$ cat src/rtl/regfile_dump.sv
// Register-file dump engine: sweeps an index range over two read ports and streams index-tagged words.
// Optional build macro REGFILE_DUMP_CSUM_EN adds an XOR checksum output of all popped words.
module regfile_dump #(
   parameter int DATA_W   = 32,
   parameter int IDX_W    = 5,
   parameter int NUM_REGS = 32
) (
   input  logic              clk,
   input  logic              rst_n,
   input  logic              start,
   input  logic [IDX_W-1:0]  first,
   input  logic [IDX_W-1:0]  last,
   output logic              busy,
   output logic              done,
   output logic [IDX_W-1:0]  src_a,
   output logic [IDX_W-1:0]  src_b,
   input  logic [DATA_W-1:0] reg_a,
   input  logic [DATA_W-1:0] reg_b,
   output logic              out_valid,
   input  logic              out_ready,
   output logic [IDX_W-1:0]  out_idx,
   output logic [DATA_W-1:0] out_data,
   output logic              out_last
`ifdef REGFILE_DUMP_CSUM_EN
   ,
   output logic [DATA_W-1:0] csum
`endif
);

   localparam logic [1:0] S_IDLE  = 2'd0;
   localparam logic [1:0] S_FETCH = 2'd1;
   localparam logic [1:0] S_DRAIN = 2'd2;
   localparam logic [1:0] S_FIN   = 2'd3;

   localparam logic [IDX_W-1:0] IDX_ONE = IDX_W'(1);
   localparam logic [IDX_W-1:0] IDX_TWO = IDX_W'(2);

   logic [1:0]        state, state_nx;
   logic [IDX_W-1:0]  ptr, ptr_nx;
   logic [IDX_W-1:0]  last_q, last_nx;
   logic [1:0]        count, count_nx;

   logic [IDX_W-1:0]  hd_idx, hd_idx_nx;
   logic [DATA_W-1:0] hd_data, hd_data_nx;
   logic              hd_last, hd_last_nx;
   logic [IDX_W-1:0]  tl_idx, tl_idx_nx;
   logic [DATA_W-1:0] tl_data, tl_data_nx;
   logic              tl_last, tl_last_nx;

   logic              in_fetch;
   logic              pop;
   logic              cap;
   logic              pair;
   logic              pushed_last;
   logic              range_ok;
   logic [IDX_W-1:0]  ptr_inc;

   assign in_fetch = (state == S_FETCH);
   assign ptr_inc  = ptr + IDX_ONE;
   assign pop      = (count != 2'd0) && out_ready;
   assign pair     = (ptr < last_q);
   assign cap      = in_fetch && ((count == 2'd0) || ((count == 2'd1) && pop));
   assign pushed_last = (ptr == last_q) || (pair && (ptr_inc == last_q));
   assign range_ok = (first <= last) && ((IDX_W+1)'(last) < (IDX_W+1)'(NUM_REGS));

   assign busy      = (state == S_FETCH) || (state == S_DRAIN);
   assign done      = (state == S_FIN);
   assign src_a     = in_fetch ? ptr     : '0;
   assign src_b     = in_fetch ? ptr_inc : '0;
   assign out_valid = (count != 2'd0);
   assign out_idx   = hd_idx;
   assign out_data  = hd_data;
   assign out_last  = hd_last;

   // A pop and a capture in the same cycle only happens from count==1, so the
   // capture simply overwrites the head slot that the pop just vacated.
   always_comb begin
      hd_idx_nx  = hd_idx;
      hd_data_nx = hd_data;
      hd_last_nx = hd_last;
      tl_idx_nx  = tl_idx;
      tl_data_nx = tl_data;
      tl_last_nx = tl_last;
      count_nx   = count;
      ptr_nx     = ptr;
      last_nx    = last_q;
      state_nx   = state;

      if (pop) begin
         count_nx = count - 2'd1;
         if (count == 2'd2) begin
            hd_idx_nx  = tl_idx;
            hd_data_nx = tl_data;
            hd_last_nx = tl_last;
         end
      end

      if (cap) begin
         hd_idx_nx  = ptr;
         hd_data_nx = reg_a;
         hd_last_nx = (ptr == last_q);
         if (pair) begin
            tl_idx_nx  = ptr_inc;
            tl_data_nx = reg_b;
            tl_last_nx = (ptr_inc == last_q);
            count_nx   = 2'd2;
            ptr_nx     = ptr + IDX_TWO;
         end else begin
            count_nx   = 2'd1;
            ptr_nx     = ptr_inc;
         end
      end

      case (state)
         S_IDLE: begin
            if (start) begin
               if (range_ok) begin
                  last_nx  = last;
                  ptr_nx   = first;
                  state_nx = S_FETCH;
               end else begin
                  state_nx = S_FIN;
               end
            end
         end
         S_FETCH: begin
            if (cap && pushed_last) state_nx = S_DRAIN;
         end
         S_DRAIN: begin
            if (count == 2'd0) state_nx = S_FIN;
         end
         default: begin
            state_nx = S_IDLE;
         end
      endcase
   end

   always_ff @(posedge clk or negedge rst_n) begin
      if (!rst_n) begin
         state   <= S_IDLE;
         ptr     <= '0;
         last_q  <= '0;
         count   <= '0;
         hd_idx  <= '0;
         hd_data <= '0;
         hd_last <= 1'b0;
         tl_idx  <= '0;
         tl_data <= '0;
         tl_last <= 1'b0;
      end else begin
         state   <= state_nx;
         ptr     <= ptr_nx;
         last_q  <= last_nx;
         count   <= count_nx;
         hd_idx  <= hd_idx_nx;
         hd_data <= hd_data_nx;
         hd_last <= hd_last_nx;
         tl_idx  <= tl_idx_nx;
         tl_data <= tl_data_nx;
         tl_last <= tl_last_nx;
      end
   end

`ifdef REGFILE_DUMP_CSUM_EN
   logic [DATA_W-1:0] csum_q;

   always_ff @(posedge clk or negedge rst_n) begin
      if (!rst_n) begin
         csum_q <= '0;
      end else if ((state == S_IDLE) && start) begin
         csum_q <= '0;
      end else if (pop) begin
         csum_q <= csum_q ^ hd_data;
      end
   end

   assign csum = csum_q;
`endif

endmodule

$ cat config.mk
export PLATFORM = ihp-sg13g2
export DESIGN_NAME = regfile_dump
export DESIGN_NICKNAME = d
export VERILOG_FILES = /design/src/rtl/regfile_dump.sv
export SDC_FILE = /design/constraint.sdc
export NUM_CORES = 1
export LEC_CHECK = 0
export BUFFER_PORTS_ARGS = -buffer_cell sg13g2_buf_2
export CORE_MARGIN = 25
export CORE_UTILIZATION = 41
export CTS_CLUSTER_SIZE = 4
export DETAILED_ROUTE_END_ITERATION = 16
export GPL_TIMING_DRIVEN = 1
export PLACE_DENSITY = 0.67
export SYNTH_ARGS = -nofsm -noshare
export SYNTH_HDL_FRONTEND = slang
export SYNTH_SLANG_ARGS = --single-unit
export TNS_END_PERCENT = 30
$ cat constraint.sdc
create_clock -name clk -period 2.2 [get_ports clk]
set_input_delay 0.11 -clock clk [delete_from_list [all_inputs] [get_ports clk]]
set_output_delay 0.11 -clock clk [all_outputs]
set_load 0.05 [all_outputs]
## Word level (Yosys, flattened, before mapping)

Index checks and enable logic that the tools add are counted.

- Bits in registers: 90
- Bits in latches: 0
- Bits in writable memories: 0
- Memory bits (read-only): 0
- Input bits: 78
- Memories: 0

- Add/subtract/negate cells: 3
- Multiply operators: 0
- Div/mod/pow operators: 0
- $lt $le $gt $ge: 2
- Equal/unequal tests: 10
- Shifts and indexed selects: 0
- Mux-type cells: 24
- Bitwise gates (word level): 0
- Reduce and logical (&&, ||, !) cells: 17

Operators with widths:

| cell | count |
|---|---|
| two-way mux 32 bit | 3 |
| two-way mux 5 bit | 10 |
| two-way mux 2 bit | 7 |
| equality test 5 bit | 2 |
| equality test 2 bit, second input constant | 3 |
| case mux 2 bit (3 select lines) | 1 |
| AND reduction 3 bit | 2 |
| nonzero test 2 bit | 3 |
| adder 5 x 1 -> 5 bit, second input constant | 1 |
| adder 5 x 2 -> 5 bit, second input constant | 1 |
| less-or-equal comparator 5 bit | 1 |
| logical AND 1 bit | 5 |
| less-than comparator 5 bit | 1 |
| equality test 2 x 1 -> 1 bit, second input constant | 2 |
| logical NOT 2 bit | 2 |
| inequality test 2 x 1 -> 1 bit, second input constant | 2 |
| AND reduction 2 bit | 2 |
| logical OR 1 bit | 3 |
| two-way mux 1 bit | 3 |
| inequality test 2 bit, second input constant | 1 |
| subtractor 2 x 1 -> 2 bit, second input constant | 1 |

## Logic depth before layout (Yosys ltp)

- Depth in word-level cells: 9
- Depth in mapped cells: 11

## Worst setup path before layout

Ideal clock, no wire load.

- Kind: reg-to-reg
- From: register ptr[1]
- To: register tl_data[10]
- Arrival time: 1.117 ns
- Path slack: 0.962 ns
- Cell stages (with the launch flop): 9
- Buffers on the path: 3
- Cells stage by stage: dfrbpq_1 buf_8 nand2b_1 a221oi_1 o21ai_1 o21ai_1 buf_8 buf_8 mux2_1

- Cells in the longest elaborated chain, start to end: 2

Ends and longest elaborated chain:

| element | RTL line | RTL |
|---|---|---|
| start: declaration | 39 | `logic [IDX_W-1:0] ptr, ptr_nx;` |
| start signal: assignment | 152 | `ptr <= ptr_nx;` |
| less-than comparator 5 bit | 61 | `assign pair = (ptr < last_q);` |
| AND reduction 2 bit (no line) | n/a |  |
| end signal: assignment | 159 | `tl_data <= tl_data_nx;` |
| end: declaration | 47 | `logic [DATA_W-1:0] tl_data, tl_data_nx;` |

No other way between the ends.
A chain may end at the register's enable or synchronous reset.

## Worst setup path in the final report

- From: register state[0]
- To: register state[0]

- Cells in the longest elaborated chain, start to end: 5

Ends and longest elaborated chain:

| element | RTL line | RTL |
|---|---|---|
| start: declaration | 38 | `logic [1:0] state, state_nx;` |
| start signal: assignment | 151 | `state <= state_nx;` |
| equality test 2 x 1 -> 1 bit | 58, 114 |  |
| logical AND 1 bit | 62 | `assign cap = in_fetch && ((count == 2'd0) \|\| ((count == 2'd1) && pop));` |
| logical AND 1 bit | 127 | `if (cap && pushed_last) state_nx = S_DRAIN;` |
| inequality test 2 x 1 -> 1 bit (no line) | n/a |  |
| AND reduction 3 bit (no line) | n/a |  |

Parallel ways exist; a longest one is shown, timed or not.

==> summary.txt <==
simple-gate share of the synthesized area - 0.1630
die area - 0.03679 sq mm
Post-synth top flop - dfrbpq_1
initial antenna violation count - 0
Clock power frac - 0.197
Tcrit/Tclk final - 0.7599
hold path depth - 2
cells after synthesis - 458
Pwr per Cell Area - 777.3 mW/mm^2
GRT overflow - 0
H-Tree Depth - 4
share of cells above drive strength 1 - 0.2388
sequential area share after synthesis - 0.5347
number of setup buffers added after CTS - 0
Net Sw Power - 0.002604 W
Compound-Gate Fraction of Synth Area - 0.1315
Vias - 3,791
internal power - 0.005496 W
synthesized area - 0.008246 sq mm
Unique masters post-synth - 32
Area Overhead vs Synth - 26.38%
Syn Area/Cell - 18.01 sq um
tap cell count - 0
maximum fanout along the worst path - 8
wire per inst - 28.10 um
hold buffer count at CTS - 13
Synth Warn # - 1
Tightest Hold Check Type - primary input to flip-flop
Initial Util - 0.4178
worst min-delay path startpoint - reg_b[26]
XOR/XNOR share of the synthesized area - 0.01584
combinational share of power - 0.363
area of the multi-input gates - 0.003306 sq mm
chip width - 191.8 um
max-fanout violation count - 1
CTS tree - built
CP arrival - 1.85 ns
Setup-failing EPs final - 0
clock skew - 0.004071 ns
Die Height - 191.8 um
minimum clock period - 1.672 ns
DRC Markers - 0
clock sink count - 90
Final Hold Vio Count - 0
IR drop worst, VDD - 12.55 mV
Critical Path Sink Type - flip-flop
post-detailed-route count of antenna-violating nets - 0
I/O Buffers - 128
critical register-to-register path startpoint - state[0]
storage element area - 0.004409 sq mm
# fillers - 1,094
vias in the first global route - 3,939
largest net degree at the start of global routing - 17
critical path class - flip-flop to flip-flop
vias per cell - 5.878
nets - 719
main combinational cell family by area after synthesis - simple AND/OR/NAND/NOR gates
1st-pass router iterations - 4
slew at the pin closest to its max-slew limit - 0.3387 ns
f_max - 0.5982 GHz
Power Total - 0.008100 W
GP Congestion - 0.5520
post-synthesis mux area share - 0.09043
status - complete, but fails checks
Setup TNS - 0 ns
Sw Ratio - 0.3215
WL final - 18,130 um
Leakage - 661.6 nW
Yosys reg bits - 90
Reg2Reg Setup Slack - 0.53 ns
reg2reg end - state[0]
RSZ-0062 raised after global routing - no
Clock transition at path regs - 0.03 ns
CP startpoint - state[0]
CTS buffer count - 17
Max Root-Sink Buffers - 2
row count - 37
failing checks - fanout limit
first-pass GRT wire length - 27,370 um
clock latency on the worst-skew pair - 0.30 ns
DP HPWL - 14,740 um
Flop pwr share - 0.439
worst reg2reg path depth - 8
Worst Path Required - 2.38 ns
max-capacitance violation count - 0
CTS-repair resized insts - 0
fin. max-slew vios - 0
Top-Level Pins - 129
worst relative slew slack - 0.8649
Critical Path Source Type - flip-flop
GR Util All Layers - 0.06664
antenna cell count - 0
Net Count, Synth - 536
clock root cell - buf_8
Core ar. - 0.01974 sq mm
worst hold path endpoint - tl_data[26]
drt first-iter violations - 187
synth_stat cells, types with 2 or more instances:
cell type,count,area share
a21o_1,6,0.0092
a21oi_1,49,0.054
a21oi_2,2,0.0035
a22oi_1,7,0.0092
and2_1,38,0.042
buf_1,8,0.0070
buf_2,12,0.013
buf_4,5,0.0088
buf_8,10,0.029
dfrbpq_1,90,0.53
inv_1,9,0.0059
mux2_1,40,0.088
nand2_1,51,0.045
nand2b_1,8,0.0088
nand3_1,4,0.0044
nand3b_1,5,0.0077
nor2_1,30,0.026
nor2b_1,6,0.0066
nor2b_2,2,0.0031
nor3_1,4,0.0044
nor4_1,2,0.0026
o21ai_1,49,0.054
or2_1,5,0.0055
xnor2_1,8,0.014
state kept, by name (all words and copies together) (netlist names):
register,count
out_data,32
tl_data,32
last_q,5
out_idx,5
ptr,5
tl_idx,5
count,2
state,2
out_last,1
tl_last,1
metrics by stage:
stage / util / setup slack (ns) / area [sq um] / hold WS [ns] / cells
2_1_floorplan: - / 0.9617 / 8246 / 0.2070 / 458
3_3_place_gp: 0.4710 / 0.6075 / 9297 / 0.2710 / 601
3_5_place_dp: 0.4710 / 0.5145 / 9297 / 0.2749 / 601
4_1_cts: 0.5214 / 0.5088 / 10290 / 0.00004177 / 637
5_1_grt: 0.5280 / 0.3423 / 10420 / 0.0003998 / 645
6_report: 0.5280 / 0.5282 / 10420 / 0.01400 / 645
worst max-delay path by stage:
stage	slack, ns	cells after the start	to
final	0.53	8	state[0]
after global routing	0.34	8	state[0]
after CTS	0.51	7	tl_data[14]
after detailed placement	0.51	7	tl_data[14]
after global placement	0.61	8	state[0]
after floorplan	0.96	8	tl_data[10]
worst max-delay path, stage by stage (launching register included):
cell and delay (ns):
dfrbpq_1 0.26, nor2b_2 0.19, nand3b_1 0.31, nor2_1 0.13
o21ai_1 0.07, buf_1 0.19, nor4_2 0.21, nor2_2 0.08
a21o_1 0.12
logic make-up after synthesis:
| group | after synthesis |
|---|---|
| buffers and inverters | 45 |
| AOI/OAI and AO/OA | 114 |
| DFF | 90 |
| and+or+nand+nor | 159 |
| muxes | 41 |
| xor gates and xnor gates | 9 |
final cells by class:
type	instances	area share
clock buffers	17	0.07190
multi-input cells	323	0.3172
repair buffers	199	0.1793
inverters	10	0.005397
clock inverters	6	0.003134
flip-flops and latches	90	0.4231
cells in the final DEF (no fill, tap or decap), drive strengths merged, types with 16 or more instances in the layout:
cell         synthesis  layout
buf                 35     195
o21ai               49      49
and2                38      38
mux2                41      41
nor2                31      31
dlygate4sd3          0      21
inv                 10      16
dfrbpq              90      90
a21oi               51      51
nand2               51      51
metal layers:
| metal | wire, um | global-route usage | share of wire | vias to the layer above |
|---|---|---|---|---|
| Metal2 | 9744 | 0.1670 | 0.54 | 1729 |
| Metal4 | 283 | 0 | 0.016 | 0 |
| Metal5 | 0 | 0 | 0 | - |
| Metal3 | 8097 | 0.1062 | 0.45 | 72 |
| Metal1 | - | - | - | 1990 |
power groups by stage:
stage | sequential, W | clock [W] | combinational, W
floorplan | 0.00392 | 0 | 0.00195
global route | 0.00363 | 0.00169 | 0.00324
detailed placement | 0.00359 | 0 | 0.00294
finish | 0.00356 | 0.00160 | 0.00294
global placement | 0.00357 | 0 | 0.00290
CTS | 0.00357 | 0.00162 | 0.00297
Note: power is estimated with default switching activity, not from simulation.
